<file path="src/rtl/bcd_event_counter_pkg.sv">
// -----------------------------------------------------------------------------
// bcd_event_counter_pkg
// Shared constants and helpers for the BCD event counter and its per-decade
// digit cell.
//   BCD_MAX       largest legal decimal digit
//   ERR_CODE_DEF  default nibble shown on every digit while in error state
//   is_bcd()      returns 1 when a nibble holds a legal decimal digit (0..9)
// -----------------------------------------------------------------------------
package bcd_event_counter_pkg;

   localparam logic [3:0] BCD_MAX      = 4'd9;
   localparam logic [3:0] ERR_CODE_DEF = 4'hE;

   function automatic logic is_bcd(input logic [3:0] nibble);
      return (nibble <= BCD_MAX);
   endfunction

endpackage : bcd_event_counter_pkg

</file>
<file path="src/rtl/bcd_event_counter_digit.sv">
// -----------------------------------------------------------------------------
// bcd_digit
// One decade of the BCD counter. It holds a single digit in the range 0..9
// and steps it when the chain says so.
//
// Ports:
//   clk_i       system clock
//   rst_i       synchronous reset, active-high (digit -> 0)
//   clr_i       synchronous clear (digit -> 0)
//   load_i      load strobe, only asserted by the top for a fully valid word
//   load_val_i  digit value to load
//   en_i        commit enable for a step; low when the step is being refused
//   cin_i       carry-in: an increment reaches this decade
//   bin_i       borrow-in: a decrement reaches this decade
//   digit_o     current digit value
//   cout_o      carry-out  (carry-in and digit == 9)
//   bout_o      borrow-out (borrow-in and digit == 0)
// -----------------------------------------------------------------------------
module bcd_digit
   import bcd_event_counter_pkg::*;
(
   input  logic       clk_i,
   input  logic       rst_i,
   input  logic       clr_i,
   input  logic       load_i,
   input  logic [3:0] load_val_i,
   input  logic       en_i,
   input  logic       cin_i,
   input  logic       bin_i,
   output logic [3:0] digit_o,
   output logic       cout_o,
   output logic       bout_o
);

   logic [3:0] digit_q;
   logic [3:0] digit_d;

   // Carry/borrow terms ignore en_i so the top can see "at max"/"at zero"
   // before deciding whether the step is allowed to commit.
   assign cout_o  = cin_i && (digit_q == BCD_MAX);
   assign bout_o  = bin_i && (digit_q == 4'd0);
   assign digit_o = digit_q;

   always_comb begin
      digit_d = digit_q;
      if (clr_i) begin
         digit_d = 4'd0;
      end else if (load_i) begin
         digit_d = load_val_i;
      end else if (en_i && cin_i) begin
         digit_d = (digit_q == BCD_MAX) ? 4'd0 : digit_q + 4'd1;
      end else if (en_i && bin_i) begin
         digit_d = (digit_q == 4'd0) ? BCD_MAX : digit_q - 4'd1;
      end
   end

   always_ff @(posedge clk_i) begin
      if (rst_i) begin
         digit_q <= 4'd0;
      end else begin
         digit_q <= digit_d;
      end
   end

endmodule : bcd_digit

</file>
<file path="src/rtl/bcd_event_counter.sv">
// -----------------------------------------------------------------------------
// bcd_event_counter
// N-digit BCD up/down event counter with parallel load, clear, and either
// modulo wrap or saturate-with-error behaviour at the range ends.
//
// Parameters:
//   DIGITS    number of decades (1..8)
//   WRAP      1 = wrap at range ends, 0 = hold and enter error state
//   ERR_CODE  nibble shown on every digit while in error state
//
// Ports:
//   clk_i        system clock
//   rst_i        synchronous reset, active-high, highest priority
//   clr_i        clear count and error state
//   load_i       load strobe for load_data_i
//   load_data_i  BCD load word, digit k at [4k+3:4k], digit 0 least significant
//   inc_i        single-cycle increment event
//   dec_i        single-cycle decrement event
//   bcd_o        current digits, or ERR_CODE on all digits in error state
//   err_o        sticky error flag (never set when WRAP=1)
//   ovf_o        one-cycle pulse: increment issued at maximum
//   unf_o        one-cycle pulse: decrement issued at zero
//   load_err_o   one-cycle pulse: load rejected due to a non-BCD digit
// -----------------------------------------------------------------------------
module bcd_event_counter
   import bcd_event_counter_pkg::*;
#(
   parameter int         DIGITS   = 2,
   parameter bit         WRAP     = 1'b0,
   parameter logic [3:0] ERR_CODE = ERR_CODE_DEF
)
(
   input  logic                  clk_i,
   input  logic                  rst_i,
   input  logic                  clr_i,
   input  logic                  load_i,
   input  logic [4*DIGITS-1:0]   load_data_i,
   input  logic                  inc_i,
   input  logic                  dec_i,
   output logic [4*DIGITS-1:0]   bcd_o,
   output logic                  err_o,
   output logic                  ovf_o,
   output logic                  unf_o,
   output logic                  load_err_o
);

   logic [4*DIGITS-1:0] count;
   logic [DIGITS:0]     carry;
   logic [DIGITS:0]     borrow;

   logic all_valid;
   logic load_ok;
   logic inc_req;
   logic dec_req;
   logic at_limit;
   logic step_en;

   logic err_q,      err_d;
   logic ovf_q,      ovf_d;
   logic unf_q,      unf_d;
   logic load_err_q, load_err_d;

   always_comb begin
      all_valid = 1'b1;
      for (int k = 0; k < DIGITS; k++) begin
         if (!is_bcd(load_data_i[4*k +: 4])) begin
            all_valid = 1'b0;
         end
      end
   end

   assign load_ok = load_i && !clr_i && all_valid;

   // Simultaneous inc/dec cancel. Steps are also blocked by clear, any load
   // (even a rejected one) and the error state.
   assign inc_req = inc_i && !dec_i && !clr_i && !load_i && !err_q;
   assign dec_req = dec_i && !inc_i && !clr_i && !load_i && !err_q;

   assign carry[0]  = inc_req;
   assign borrow[0] = dec_req;

   // A carry/borrow falling off the top decade means every digit was 9 (inc)
   // or 0 (dec), i.e. the AND of all per-digit terms.
   assign ovf_d    = carry[DIGITS];
   assign unf_d    = borrow[DIGITS];
   assign at_limit = ovf_d || unf_d;

   // In wrap mode the digits roll over naturally; otherwise the step is refused.
   assign step_en = WRAP ? 1'b1 : !at_limit;

   for (genvar g = 0; g < DIGITS; g++) begin : g_digit
      bcd_digit u_digit (
         .clk_i      (clk_i),
         .rst_i      (rst_i),
         .clr_i      (clr_i),
         .load_i     (load_ok),
         .load_val_i (load_data_i[4*g +: 4]),
         .en_i       (step_en),
         .cin_i      (carry[g]),
         .bin_i      (borrow[g]),
         .digit_o    (count[4*g +: 4]),
         .cout_o     (carry[g+1]),
         .bout_o     (borrow[g+1])
      );
   end

   always_comb begin
      err_d = err_q;
      if (clr_i || load_ok) begin
         err_d = 1'b0;
      end else if (!WRAP && at_limit) begin
         err_d = 1'b1;
      end
   end

   assign load_err_d = load_i && !clr_i && !all_valid;

   always_ff @(posedge clk_i) begin
      if (rst_i) begin
         err_q      <= 1'b0;
         ovf_q      <= 1'b0;
         unf_q      <= 1'b0;
         load_err_q <= 1'b0;
      end else begin
         err_q      <= err_d;
         ovf_q      <= ovf_d;
         unf_q      <= unf_d;
         load_err_q <= load_err_d;
      end
   end

   // The count is kept intact underneath the error display.
   assign bcd_o      = err_q ? {DIGITS{ERR_CODE}} : count;
   assign err_o      = err_q;
   assign ovf_o      = ovf_q;
   assign unf_o      = unf_q;
   assign load_err_o = load_err_q;

endmodule : bcd_event_counter
</file>
<file path="config.mk">
export PLATFORM = ihp-sg13g2
export DESIGN_NAME = bcd_event_counter
export DESIGN_NICKNAME = d
export VERILOG_FILES = /design/src/rtl/bcd_event_counter_pkg.sv /design/src/rtl/bcd_event_counter_digit.sv /design/src/rtl/bcd_event_counter.sv
export SDC_FILE = /design/constraint.sdc
export NUM_CORES = 1
export LEC_CHECK = 0
export ABC_CLOCK_PERIOD_IN_PS = 2000
export BUFFER_PORTS_ARGS = -buffer_cell sg13g2_buf_2
export CORE_AREA = 18 18 81 84
export CTS_CLUSTER_SIZE = 4
export DETAILED_ROUTE_END_ITERATION = 12
export DIE_AREA = 0 0 99 102
export GPL_ROUTABILITY_DRIVEN = 0
export PLACE_DENSITY = 0.81
export SLEW_MARGIN = 20
export SYNTH_ARGS = -nofsm -noshare
export SYNTH_HDL_FRONTEND = slang
export SYNTH_SLANG_ARGS = --single-unit
</file>
<file path="constraint.sdc">
create_clock -name clk_i -period 2 [get_ports clk_i]
set_clock_uncertainty 0.2 [all_clocks]
set_input_delay 0.2 -clock clk_i [delete_from_list [all_inputs] [get_ports clk_i]]
set_output_delay 0.2 -clock clk_i [all_outputs]
set_load 0.005 [all_outputs]
</file>
# After elaboration in Yosys (flattened, before gate mapping)
# Index checks and enable logic that the tools add are counted.
dict set report totals {
  ff_bits 12
  inputBits 14
  word_cells 61
}
dict set report op_classes {
  n_addsub 4
  n_lt_le_gt_ge 2
  eq_ne 2
  muxes 13
  reduce_logical 34
}
# operator count
set ops {}
lappend ops {{$mux 4} 10}
lappend ops {{$logic_and 1x1->1} 19}
lappend ops {{$add 4x1->4 const B} 2}
lappend ops {{$eq 4x4->1 const B} 2}
lappend ops {{$le 4x4->1 const B} 2}
lappend ops {{$logic_not 4->1} 2}
lappend ops {{$mux 8} 1}
lappend ops {{$sub 4x1->4 const B} 2}
lappend ops {{$logic_not 1->1} 7}
lappend ops {{$reduce_bool 3->1} 2}
lappend ops {{$reduce_or 2->1} 2}
lappend ops {{$logic_or 1x1->1} 2}
lappend ops {{$mux 1} 2}

# Depth between registers and ports, before layout
# Gate-level depths: netlist of the first run.
dict set report depth {
  ltp_word 13
  ltp_mapped 7
  depth_no_buf 6
}

# Cells and area by module
# Synthesis of the first run repeated with hierarchy kept, for this count alone.
dict set report unflattened {
  hier_cells 132
  area_unflattened_um2 1747.3
}
# mod n_inst cells_per_inst area_each_um2 seq_area_each_um2
set modules_own_cells {}
lappend modules_own_cells {bcd_digit 2 51 658.6 196.0}
lappend modules_own_cells {bcd_event_counter 1 30 430.0 196.0}

# Worst setup path after synthesis of the first run
# No wires, ideal clock.
dict set report synth_timing {
  kind {flip-flop to flip-flop}
  from {register err_q, in the netlist err_o}
  to {register g_digit[1].u_digit.digit_q[3]}
  setup_ns 0.121
  arrival_time_ns 1.122
  t_required_ns 1.679
  path_slack_ns 0.557
  stages_incl_launch_ff 8
  path_cell_list {dfrbpq_1 or3_1 buf_4 nor4_2 and4_1 nor2_1 or4_1 nand3_1}
}
dict set report synth_between {
  elab_chain_cells 9
  elab_cells_between_ends 14
  cone_classes {mux: 2; reduce/logical: 12}
}
# item line
set synth_lines {}
lappend synth_lines {{from (decl)} bcd_event_counter.sv:58} ;# logic err_q, err_d;
lappend synth_lines {{from (signal assigned)} bcd_event_counter.sv:125} ;# err_q <= err_d;
lappend synth_lines {{$logic_not 1->1 (*)} {bcd_event_counter.sv:76, bcd_event_counter.sv:77}}
lappend synth_lines {{$logic_and 1x1->1 (on tied branches)} {bcd_event_counter.sv:76, bcd_event_counter.sv:77}}
lappend synth_lines {{$logic_and 1x1->1 (on tied branches) (2 in a row)} {bcd_event_counter_digit.sv:40, bcd_event_counter_digit.sv:41}}
lappend synth_lines {{$logic_or 1x1->1} bcd_event_counter.sv:86} ;# assign at_limit = ovf_d || unf_d;
lappend synth_lines {{$logic_not 1->1} bcd_event_counter.sv:89} ;# assign step_en = WRAP ? 1'b1 : !at_limit;
lappend synth_lines {{$logic_and 1x1->1} bcd_event_counter_digit.sv:50} ;# end else if (en_i && cin_i) begin
lappend synth_lines {{$mux 4} bcd_event_counter_digit.sv:50}
lappend synth_lines {{$mux 4} bcd_event_counter_digit.sv:48} ;# end else if (load_i) begin
lappend synth_lines {{to (signal assigned)} bcd_event_counter_digit.sv:61} ;# digit_q <= digit_d;
lappend synth_lines {{to (decl)} bcd_event_counter_digit.sv:35} ;# logic [3:0] digit_q;
# Mark *: on every way between the ends. The rest lies on a longest branch, timed or not.
# A chain may end at the register's enable or synchronous reset.

# Final worst setup path of the first run
dict set report layout_timing {
  from {register err_q, in the netlist err_o}
  to {register g_digit[0].u_digit.digit_q[2]}
}
dict set report layout_between {
  elab_chain_cells 9
  elab_cells_between_ends 14
  cone_classes {mux: 2; reduce/logical: 12}
}
# item line
set layout_lines {}
lappend layout_lines {{$logic_not 1->1 (*)} {bcd_event_counter.sv:76, bcd_event_counter.sv:77}}
lappend layout_lines {{$logic_and 1x1->1 (on tied branches)} {bcd_event_counter.sv:76, bcd_event_counter.sv:77}}
lappend layout_lines {{$logic_and 1x1->1 (on tied branches) (2 in a row)} {bcd_event_counter_digit.sv:40, bcd_event_counter_digit.sv:41}}
lappend layout_lines {{$logic_or 1x1->1} bcd_event_counter.sv:86}
lappend layout_lines {{$logic_not 1->1} bcd_event_counter.sv:89}
lappend layout_lines {{$logic_and 1x1->1} bcd_event_counter_digit.sv:50}
lappend layout_lines {{$mux 4} bcd_event_counter_digit.sv:50}
lappend layout_lines {{$mux 4} bcd_event_counter_digit.sv:48}
lappend layout_lines {{to (signal assigned)} bcd_event_counter_digit.sv:61}
lappend layout_lines {{to (decl)} bcd_event_counter_digit.sv:35}
# Marked as above.

==> metrics.md, run 1 <==
| Metric | Value |
|---|---|
| End-of-flow core utilization | between 50% and 60% |
| Netlist cell types | 35 |
| Clk slew on worst S/H paths | 0.07 ns |
| CTS Buf Count | 3 |
| Buffers added on ports | 25 |
| # setup viols final | 0 |
| Dpl hpwl | 3.39 mm |
| Taps Inserted | 0 |
| Number of global-route vias before repair | around 1100 |
| Pin count of the biggest net entering global routing | 9 |
| CTS tree | done |
| VDD IR-drop max | around 1100 uV |
| Rows | 17 |
| Post-Synthesis Cells | approximately 140 |
| Hold_sp | load_i |
| Area Growth Syn to Fin | 17.4% |
| Post-synth top area cell | dfrbpq_1 |
| Most common cell after layout, fill and taps aside | buf_2 |
| Worst skew pair latency | roughly 0.17 ns |
| WHS Endpoint | load_err_o |
| Share of layout cells above drive strength 1 | 21.9% |
| Die W | 99 um |
| Crit path max-delay cell type | or3_1 |
| Period utilisation layout | between 70 and 80% |
| Initial antenna violation count | 0 |
| Resized cells post-CTS | 0 |
| CP Class | flip-flop to flip-flop |
| Max-fanout violation count | 0 |
| Die height | 102 um |
| Reg-to-reg endpoint | g_digit[0].u_digit.digit_o[2] |
| Starting density of the core | a little under half |
| Worst-margin pin slew | between 0.2 and 0.25 ns |
| I/O pin cnt | 26 |
| R2R cell count | 6 |
| Hold path cells | 3 |
| WP data required | around 1.8 ns |
| Lkg Pwr | 118 nW |
| Post-route setup TNS | 0 ns |
| Core box area | 0.00401 mm2 |
| Reg2reg setup slack | ~0.47 ns |
| Post-route ant nets | 0 |
| Worst min-delay path category | input pin to flip-flop |
| Routed len/inst | 23.1 um |
| DRC viols | 0 |
| Mean post-synth cell area | 13.8 um2 |
| Fmax | 0.654 GHz |
| Clock H-tree levels | 1 |
| Startpoint types | flip-flop |
| Reg2reg start | err_o |
| Filler instances | 255 |
| Synth area leaders | dfrbpq_1 31%, nand3_1 7.8%, nor2_1 4.7% |
| Gr ovfl total | 0 |
| Max clock buf depth | 2 |
| First-pass GRT wire length | 6.58 mm |
| Die ar. | 0.0101 mm2 |
| Cell Area, Synth | 0.00187 mm2 |
| Final nets | ~190 |
| Crit. End Element | flip-flop |
| RSZ-0062 raised after global routing | false |
| Data arrival, critical path | 1.36 ns |
| Relative slew slack | 90.6% |
| First-pass iteration count of the detailed router | 4 |
| Yosys warns | 1 |
| CP Max Fanout | 8 |
| Status | complete, no violations |
| Top cell type's share of synthesized area | 31.5% |
| Power Density | 222 mW/mm2 |
| Crit-path cells | or3_1 -> nor2_2 -> a22oi_1 -> nand2_1 -> a21oi_1 -> a221oi_1 |
| Max-cap violation count | 0 |
| Seq/Total Area, Yosys | 31.5% |
| Commonest non-fill, non-tap cells in the layout | 28 x buf_2, 16 x nand3_1, 12 x nor2_1, 12 x dfrbpq_1, 12 x tiehi |
| Total Wirelength | 4.12 mm |
| Via/cell ratio | 6.44 |
| Starting DRT DRC Count | 145 |
| Clock sinks | 12 |
| Number of synthesized register bits | 12 |
| Hold Fails Final Rpt | 0 |
| Max-slew violation count | 0 |
| Min cycle time layout | 1.53 ns |
| Vias after detailed routing | 1146 |
| Antenna cells | 0 |
| All-Layer GR Usage | 5.83% |
| Clock Root Buffer | buf_2 |
| Delay of the slowest critical-path stage | 0.23 ns |
-- cell usage after synthesis --
cell	count
nor2_2	1
or2_2	6
dfrbpq_1	12
nor3_1	4
a21o_1	1
nand2b_1	6
nor4_2	2
buf_2	1
a221oi_1	3
xnor2_1	1
buf_4	3
inv_1	3
xor2_1	2
buf_8	2
and2_1	1
and4_1	2
nand4_1	4
or2_1	3
nand3b_1	3
tiehi	1
or3_1	1
nor2_1	12
buf_1	1
or4_1	1
o21ai_1	7
or3_2	1
and4_2	1
mux2_1	2
nor2b_1	2
a22oi_1	4
a21oi_1	8
nand3_1	16
and3_1	3
nand2_1	9
nor4_1	6
-- per-layer routing --
metal / wire [um] / GRT usage (%)
Metal5: 4 / 0
Metal3: 1860 / 8.92
Metal2: 2060 / 14.7
Metal4: 192 / 0.282
-- kinds of logic (layout without fill, tap and decap cells) --
group,Yosys count,in the layout,synth area share [%]
and+or+nand+nor,84,84,44.7
muxes,2,2,1.94
buffers and inverters,10,42,6.60
AOI/OAI and AO/OA,23,23,12.6
xor gates and xnor gates,3,3,2.33
DFF,12,12,31.5
other,1,12,0.388
-- how the worst max path moves through the flow --
stage | start | to | slack [ns]
2_1_floorplan | err_o | g_digit[1].u_digit.digit_o[3] | 0.56
3_3_place_gp | load_i | g_digit[1].u_digit.digit_o[3] | 0.45
3_5_place_dp | load_i | g_digit[1].u_digit.digit_o[3] | 0.40
4_1_cts | err_o | g_digit[1].u_digit.digit_o[3] | 0.48
5_1_grt | g_digit[1].u_digit.digit_o[0] | g_digit[0].u_digit.digit_o[2] | 0.32
6_report | err_o | g_digit[0].u_digit.digit_o[2] | 0.47
-- layout make-up --
type,count,area [um2],area share [%]
Multi-Input combinational cell,112,1150,52.4
Sequential cell,12,588,26.8
Timing Repair Buffer,36,325,14.8
Tie cell,12,87.1,3.97
Clock buffer,3,27.2,1.24
Inverter,3,16.3,0.744
-- report_power, final --
group          internal, mW  switching (mW)
Clock                0.0301          0.0509
Combinational        0.0317          0.0414
Sequential            0.328         0.00378
Total                 0.390          0.0961
-- per-stage QoR --
| step | cell area [um2] | cells | setup slack (ns) | hold WS (ns) | total power [mW] |
|---|---|---|---|---|---|
| 2_1_floorplan | 1950 | 146 | 0.557 | 0.0559 | 0.386 |
| 3_3_place_gp | 2130 | 173 | 0.450 | 0.138 | 0.406 |
| 3_5_place_dp | 2130 | 173 | 0.400 | 0.125 | 0.408 |
| 4_1_cts | 2190 | 178 | 0.477 | 0.00466 | 0.488 |
| 5_1_grt | 2190 | 178 | 0.321 | 0.00336 | 0.505 |
| 6_report | 2190 | 178 | 0.470 | 0.0129 | 0.486 |
-- critical path: cells and delay by family, from the launching register on --
family | cells | cell delay [ns]
DFF | 1 | 0.21
and+or+nand+nor | 3 | 0.56
AOI/OAI and AO/OA | 3 | 0.42
-- what timing repair did --
action / CTS / global route
setup buffers: 0 / 0
endpoints found under the hold margin: 3 / 0
hold buffers: 2 / 0
-- state kept, by name, indices dropped and copies added, names as in the netlist --
register and cells:
err_o 1, g_digit.u_digit.digit_o 8, load_err_o 1, ovf_o 1, unf_o 1
Note: power is estimated with default switching activity, not from simulation.
==> inputs of run 2 (changes only) <==
--- a/config.mk
+++ b/config.mk
@@ -5,14 +5,15 @@
 export SDC_FILE = /design/constraint.sdc
 export NUM_CORES = 1
 export LEC_CHECK = 0
-export ABC_CLOCK_PERIOD_IN_PS = 2000
+export ABC_AREA = 1
+export ABC_CLOCK_PERIOD_IN_PS = 1400
 export BUFFER_PORTS_ARGS = -buffer_cell sg13g2_buf_2
 export CORE_AREA = 18 18 81 84
 export CTS_CLUSTER_SIZE = 4
 export DETAILED_ROUTE_END_ITERATION = 12
 export DIE_AREA = 0 0 99 102
 export GPL_ROUTABILITY_DRIVEN = 0
-export PLACE_DENSITY = 0.81
+export PLACE_DENSITY = 0.82
 export SLEW_MARGIN = 20
 export SYNTH_ARGS = -nofsm -noshare
 export SYNTH_HDL_FRONTEND = slang
==> constraint.sdc (replaced) <==
create_clock -name clk_i -period 1.4 [get_ports clk_i]
set_clock_uncertainty 0.2 [all_clocks]
set_input_delay 0.14 -clock clk_i [delete_from_list [all_inputs] [get_ports clk_i]]
set_output_delay 0.14 -clock clk_i [all_outputs]
set_load 0.005 [all_outputs]
==> run 2 against run 1 <==
Effect of this change: the run now ends with setup timing unresolved; sequential power grew 44%; first-iteration DRC count shrank 48%; synthesized cell count increased by 15%; sequential share of layout area shrank 2.9 points; via count grew 0.35%; die area stayed put; maximum frequency increased by 7.9%; cell count up 30%; setup slack worse by 0.49 ns; clock power is 47% higher; largest power group unchanged; highest routed layer is now Metal4.
==> metrics.md, run 2 <==
| Metric | Value |
|---|---|
| Die W | 99 um (unchanged) |
| Routed len/inst | 16.8 um (-27%) |
| CTS tree | done |
| Crit. Startpoint | err_o |
| WP data required | 1.27 ns (-0.56 ns) |
| Post-synth top area cell | dfrbpq_1 |
| Commonest non-fill, non-tap cells in the layout | 33 x nand2_1, 33 x buf_2, 28 x buf_1 |
| Clock H-tree levels | 1 (unchanged) |
| Crit. End Element | flip-flop |
| Antenna cells | 0 (unchanged) |
| Share of layout cells above drive strength 1 | 25.4% (+3.5 points) |
| Worst-margin pin slew | 0.379 ns (+0.144 ns) |
| End-of-flow core utilization | 62.6% (+7.9 points) |
| Die height | 102 um (unchanged) |
| Initial antenna violation count | 0 (unchanged) |
| Gr ovfl total | 0 (unchanged) |
| Post-Synthesis Cells | 155 (+15%) |
| Max clock buf depth | 2 (unchanged) |
| Worst setup path endpoint | g_digit[1].u_digit.digit_o[3] |
| Seq/Total Area, Yosys | 33.1% (+1.7 points) |
| Most numerous cell in the Yosys netlist | nand2_1 |
| Commonest cells in the netlist | 35 x nand2_1, 19 x nor2_1, 18 x inv_1 |
| Netlist cell types | 22 (-37%) |
| Reg2reg setup slack | -0.02 ns (-0.49 ns) |
| Hold path cells | 4 (+1) |
| Via/cell ratio | 4.96 (-23%) |
| Dpl hpwl | 2.84 mm (-16%) |
| Max-slew violation count | 0 (unchanged) |
| Fmax | 0.705 GHz (+7.9%) |
| All-Layer GR Usage | 5.08% (-0.75 points) |
| Taps Inserted | 0 (unchanged) |
| Cell Area, Synth | 0.00177 mm2 (-5.0%) |
| Number of synthesized register bits | 12 (unchanged) |
| Period utilisation layout | 101% (+25 points) |
| Max reg flops | 8 (unchanged) |
| Reg-to-reg endpoint | g_digit[1].u_digit.digit_o[3] |
| Total Wirelength | 3.90 mm (-5.3%) |
| Clock Root Buffer | buf_2 |
| RSZ-0062 raised after global routing | true |
| Post-route ant nets | 0 (unchanged) |
| Clk slew on worst S/H paths | 0.07 ns (about the same) |
| Top cell type's share of synthesized area | 33.1% (+1.7 points) |
| CTS Buf Count | 3 (unchanged) |
| Min setup slack post-route | -0.0180 ns (-0.488 ns) |
| Max-fanout violation count | 0 (unchanged) |
| Core box area | 0.00401 mm2 (unchanged) |
| Mean post-synth cell area | 11.4 um2 (-17%) |
| Die ar. | 0.0101 mm2 (unchanged) |
| Clock sinks | 12 (unchanged) |
| Vias after detailed routing | 1150 (+0.35%) |
| Placement Setup Slack | 0.00649 ns (-0.393 ns) |
| Number of global-route vias before repair | 1088 (-1.9%) |
| I/O pin cnt | 26 (unchanged) |
| Worst skew pair latency | 0.17 ns (about the same) |
| Data arrival, critical path | 1.28 ns (-0.08 ns) |
| Synth area leaders | dfrbpq_1 33%, nand2_1 14%, nor2_1 7.8% |
| Area Growth Syn to Fin | 41.4% |
| R2R cell count | 10 (+4) |
| Hold Fails Final Rpt | 0 (unchanged) |
| Final nets | 248 (+28%) |
| Relative slew slack | 84.9% (-5.7 points) |
| VDD IR-drop max | 3410 uV (+220%) |
| CP Class | flip-flop to flip-flop |
| Inst Count DP | 209 (+21%) |
| Starting DRT DRC Count | 76 (-48%) |
| Status | finished, violations left |
| Worst min-delay path category | input pin to flip-flop |
| DRC viols | 0 (unchanged) |
| Synth Flop Type | dfrbpq_1 |
| First-pass GRT wire length | 5.87 mm (-11%) |
| Pin count of the biggest net entering global routing | 9 (unchanged) |
| Min cycle time layout | 1.42 ns (-0.112 ns) |
| Reg2reg start | err_o |
| Total Power | 0.743 mW (+53%) |
| Post-route setup TNS | -0.0180 ns (-0.0180 ns) |
| Max-cap violation count | 0 (unchanged) |
| Startpoint types | flip-flop |
| Power Density | 296 mW/mm2 (+34%) |
| First-pass iteration count of the detailed router | 4 (unchanged) |
| Buffers added on ports | 25 (unchanged) |
| # setup viols final | 1 (+1) |
| Starting density of the core | 44.3% (-2.4 points) |
| CP Max Fanout | 4 (-4) |
| Non-Filler Instances | 232 (+30%) |
| Rows | 17 (unchanged) |
| Failing checks | setup timing |
| Yosys warns | 1 (unchanged) |
| Lkg Pwr | 107 nW (-9.1%) |
run 2: cell types whose count changed in the layout (fill, tap and decap cells not counted), moves of 6 or more:
cell      previous run  this run
buf_1                9        28
dfrbpq_1            12         5
dfrbpq_2             0         7
inv_1                3        18
nand2_1              9        33
o21ai_1              7        13
or2_2                6         0
run 2: how the worst min path moves through the flow:
stage                   start                       endpoint  slack [ns]
2_1_floorplan           rst_i                          ovf_o      -0.004
3_3_place_gp            rst_i                          unf_o        0.09
3_5_place_dp            rst_i                          ovf_o        0.09
4_1_cts        load_data_i[7]  g_digit[1].u_digit.digit_o[3]        0.02
5_1_grt        load_data_i[5]  g_digit[1].u_digit.digit_o[1]       0.002
6_report       load_data_i[5]  g_digit[1].u_digit.digit_o[1]        0.02
run 2: what timing repair did:
item | CTS | global route
hold buffers | 5 | 0
setup endpoints to repair | 1 | 8
pin swaps | 2 | 23
setup buffers | 2 | 13
resized for setup | 1 | 20
hold endpoints to repair | 5 | 0
run 2: kinds of logic after synthesis:
family	count (synthesis)	synth area share [%]
xor+xnor	6	4.91
other cells	1	0.409
simple gates	92	42.5
flops	12	33.1
compound gates	23	12.3
buf+inv	21	6.75
run 2: area by class of cell:
class | instances | area [um2]
multi-input cells | 121 | 1110
repair buffers | 64 | 572
tie cells | 12 | 87.1
inverters | 20 | 112
clock buffers | 3 | 27.2
fillers | 221 | 1500
flip-flops and latches | 12 | 601
run 2: metal layers:
metal | GRT usage (%) | share of wire [%] | wire [um]
Metal3 | 7.73 | 41 | 1580
Metal2 | 13.1 | 56 | 2170
Metal4 | 0 | 3.9 | 153
Metal5 | 0 | 0 | 0
run 2: metrics by stage:
stage | area (um2) | hold WS [ns]
after floorplan | 1850 | -0.00415
after global placement | 2220 | 0.0854
after detailed placement | 2220 | 0.0886
after CTS | 2350 | 0.0175
after global routing | 2510 | 0.00160
final | 2510 | 0.0175
run 2: where the power goes:
part | switching, mW | internal, mW
Clock | 0.0758 | 0.0432
Combinational | 0.0778 | 0.0681
Sequential | 0.00532 | 0.473
run 2: critical path, cell delays in order, from the launching register on:
cell and delay (ns):
dfrbpq_2 0.21, nor2_2 0.07, nand3_1 0.12, buf_2 0.11
nor3_2 0.09, nor2_2 0.06, o21ai_1 0.08, buf_2 0.13
nand2_2 0.06, o21ai_1 0.13, a21oi_2 0.05
==> inputs of run 3 (changes only) <==
--- a/config.mk
+++ b/config.mk
@@ -14,6 +14,7 @@
 export DIE_AREA = 0 0 99 102
 export GPL_ROUTABILITY_DRIVEN = 0
 export PLACE_DENSITY = 0.82
+export REMOVE_ABC_BUFFERS = 1
 export SLEW_MARGIN = 20
 export SYNTH_ARGS = -nofsm -noshare
 export SYNTH_HDL_FRONTEND = slang
==> run 3 against run 2 <==
Effect of this change: the flow still finishes with violations (setup timing); register-to-register slack hardly changed; via count rose by 6.3%; flip-flop and latch count did not move; critical path type unchanged; hold slack gained 0.0097 ns; utilization up 1.3 points; maximum frequency rose by 0.47%.
==> metrics.md, run 3 (same netlist as run 2, synthesis figures left out) <==
| Metric | Value |
|---|---|
| Status | finished, violations left |
| Failing checks | setup timing |
| Max-fanout violation count | 0 (unchanged) |
| Core box area | 0.00401 mm2 (unchanged) |
| I/O pin cnt | 26 (unchanged) |
| Non-Filler Instances | 234 (+0.86%) |
| Crit-path cells | nor2_2 -> nand3_1 -> buf_1 -> nor3_2 -> nor2_2 -> o21ai_1 -> nand3_1 -> nand2_1 -> nor2_2 -> nor2_2 |
| Worst min-delay path category | input pin to flip-flop |
| Post-route ant nets | 0 (unchanged) |
| Clk slew on worst S/H paths | 0.08 ns (about the same) |
| Crit path max-delay cell type | dfrbpq_2 |
| Max-slew violation count | 0 (unchanged) |
| VDD IR-drop max | 2540 uV (-26%) |
| Buffers added on ports | 25 (unchanged) |
| Most used cell, CP | nor2_2 |
| Inst Count DP | 207 (-0.96%) |
| Data arrival, critical path | 1.27 ns (about the same) |
| Dpl hpwl | 2.95 mm (+3.7%) |
| Taps Inserted | 0 (unchanged) |
| Min cycle time layout | 1.41 ns (-0.00667 ns) |
| WP data required | 1.26 ns (about the same) |
| End-of-flow core utilization | 63.9% (+1.3 points) |
| Dpl cell area | 0.00221 mm2 (-0.65%) |
| CTS tree | done |
| Power Density | 294 mW/mm2 (-0.76%) |
| Hold Fails Final Rpt | 0 (unchanged) |
| Worst skew pair latency | 0.17 ns (about the same) |
| Routed len/inst | 18.3 um (+9.0%) |
| Lkg Pwr | 104 nW (-2.7%) |
| Die height | 102 um (unchanged) |
| DR top layer | Metal4 |
| Max-cap violation count | 0 (unchanged) |
| Antenna cells | 0 (unchanged) |
| Seq pwr share | 63.6% (-0.7 points) |
| Die W | 99 um (unchanged) |
| Clock sinks | 12 (unchanged) |
| Hold_sp | load_data_i[2] |
| Hold path cells | 4 (unchanged) |
| Switching portion of total power | 22.0% (+0.65 points) |
| Total Wirelength | 4.29 mm (+10%) |
| Rows | 17 (unchanged) |
| First-pass GRT wire length | 6.12 mm (+4.3%) |
| Routed Metal4 length | 266 um (+74%) |
| Initial antenna violation count | 0 (unchanged) |
| Clock power share | 15.7% (-0.3 points) |
| Share of layout cells above drive strength 1 | 29.5% (+4.1 points) |
| First-pass iteration count of the detailed router | 4 (unchanged) |
| Clock H-tree levels | 1 (unchanged) |
| P_int | 0.587 mW (+0.48%) |
| Metal3 WL | 1.62 mm (+2.8%) |
| Period utilisation layout | 101% (-0.48 points) |
| Metal2 wire length | 2.40 mm (+11%) |
| Gate power share | 20.7% (+1.1 points) |
| Vias after detailed routing | 1222 (+6.3%) |
| Final nets | 250 (+0.81%) |
| Area Growth Syn to Fin | 44.4% |
| Delay of the slowest critical-path stage | 0.23 ns (+0.02 ns) |
| Gr ovfl total | 0 (unchanged) |
| Number of global-route vias before repair | 1120 (+2.9%) |
| WHS Endpoint | g_digit[0].u_digit.digit_o[2] |
| All-Layer GR Usage | 5.29% (+0.21 points) |
| Via/cell ratio | 5.22 (+5.4%) |
| WHS | 0.0271 ns (+0.00969 ns) |
| R2R cell count | 10 (unchanged) |
| # setup viols final | 3 (+2) |
| CTS Buf Count | 3 (unchanged) |
| Max reg flops | 8 (unchanged) |
| CP Max Fanout | 5 (+1) |
| Reg-to-reg endpoint | g_digit[1].u_digit.digit_o[2] |
| RSZ-0062 raised after global routing | true |
| P_sw | 0.166 mW (+4.4%) |
| Starting DRT DRC Count | 86 (+13%) |
| Relative slew slack | 85.0% (+0.13 points) |
| Reg2reg setup slack | -0.01 ns (about the same) |
| Commonest non-fill, non-tap cells in the layout | 33 x buf_2, 30 x nand2_1, 30 x buf_1 |
| Crit. End Element | flip-flop |
| Pin count of the biggest net entering global routing | 9 (unchanged) |
| Max clock buf depth | 2 (unchanged) |
| Min setup slack post-route | -0.0113 ns (+0.00667 ns) |
| Startpoint types | flip-flop |
| Total Power | 0.753 mW (+1.3%) |
| Die ar. | 0.0101 mm2 (unchanged) |
| CP Class | flip-flop to flip-flop |
| Starting density of the core | 44.3% (unchanged) |
| Clock Root Buffer | buf_2 |
| DRC viols | 0 (unchanged) |
| Fmax | 0.709 GHz (+0.47%) |
| Most common cell after layout, fill and taps aside | buf_2 |
| Reg2reg start | g_digit[1].u_digit.digit_o[1] |
| Final Instance Area | 0.00256 mm2 (+2.1%) |
| Worst-margin pin slew | 0.375 ns (-0.00319 ns) |
[run 3: changes by cell type in the layout (fill, tap and decap cells not counted), sizes merged]
cell and delta:
buf +2
[run 3: worst max-delay path by stage]
stage	start	slack, ns	end
final	g_digit[1].u_digit.digit_o[1]	-0.01	g_digit[1].u_digit.digit_o[2]
after global placement	load_i	0.002	g_digit[1].u_digit.digit_o[2]
after floorplan	g_digit[0].u_digit.digit_o[1]	0.12	g_digit[1].u_digit.digit_o[1]
after global routing	g_digit[1].u_digit.digit_o[1]	-0.15	g_digit[1].u_digit.digit_o[2]
after CTS	err_o	0.004	g_digit[1].u_digit.digit_o[2]
after detailed placement	load_i	0.009	g_digit[1].u_digit.digit_o[2]
[run 3: critical path, delay by kind of cell, from the launching register on]
family,cells,cell delay [ns]
simple gates,8,0.66
flops,1,0.23
compound gates,1,0.10
buf+inv,1,0.11
[run 3: through the flow]
stage | worst slack (ns) | setup TNS (ns)
final | -0.0113 | -0.0198
after detailed placement | 0.00917 | 0
after global routing | -0.150 | -0.624
after floorplan | 0.122 | 0
after global placement | 0.00214 | 0
after CTS | 0.00358 | 0
[run 3: cell type report]
class,instances,area [um2]
fill,223,1450
multi-input combinational,121,1140
sequential,12,602
timing repair buffer,66,586
inverter,20,114
tie,12,87.1
clock buffer,3,27.2
[run 3: metal layers]
layer	global-route usage (%)	vias up
Metal3	7.32	30
Metal5	0	-
Metal1	-	649
Metal4	0.0940	0
Metal2	14.5	543
[run 3: power groups by stage]
stage / combinational, mW / sequential, mW / clock, mW
6_report: 0.156 / 0.478 / 0.118
5_1_grt: 0.173 / 0.477 / 0.133
2_1_floorplan: 0.0724 / 0.485 / 0
4_1_cts: 0.131 / 0.476 / 0.120
3_3_place_gp: 0.120 / 0.486 / 0
3_5_place_dp: 0.122 / 0.486 / 0
[run 3: timing repair]
action                                  CTS  global route
endpoints found under the hold margin     5             0
hold buffers                              5             0
resized for setup                         1            31
setup buffers                             0            21
endpoints found under the setup margin    1             7
pin swaps                                 1            23
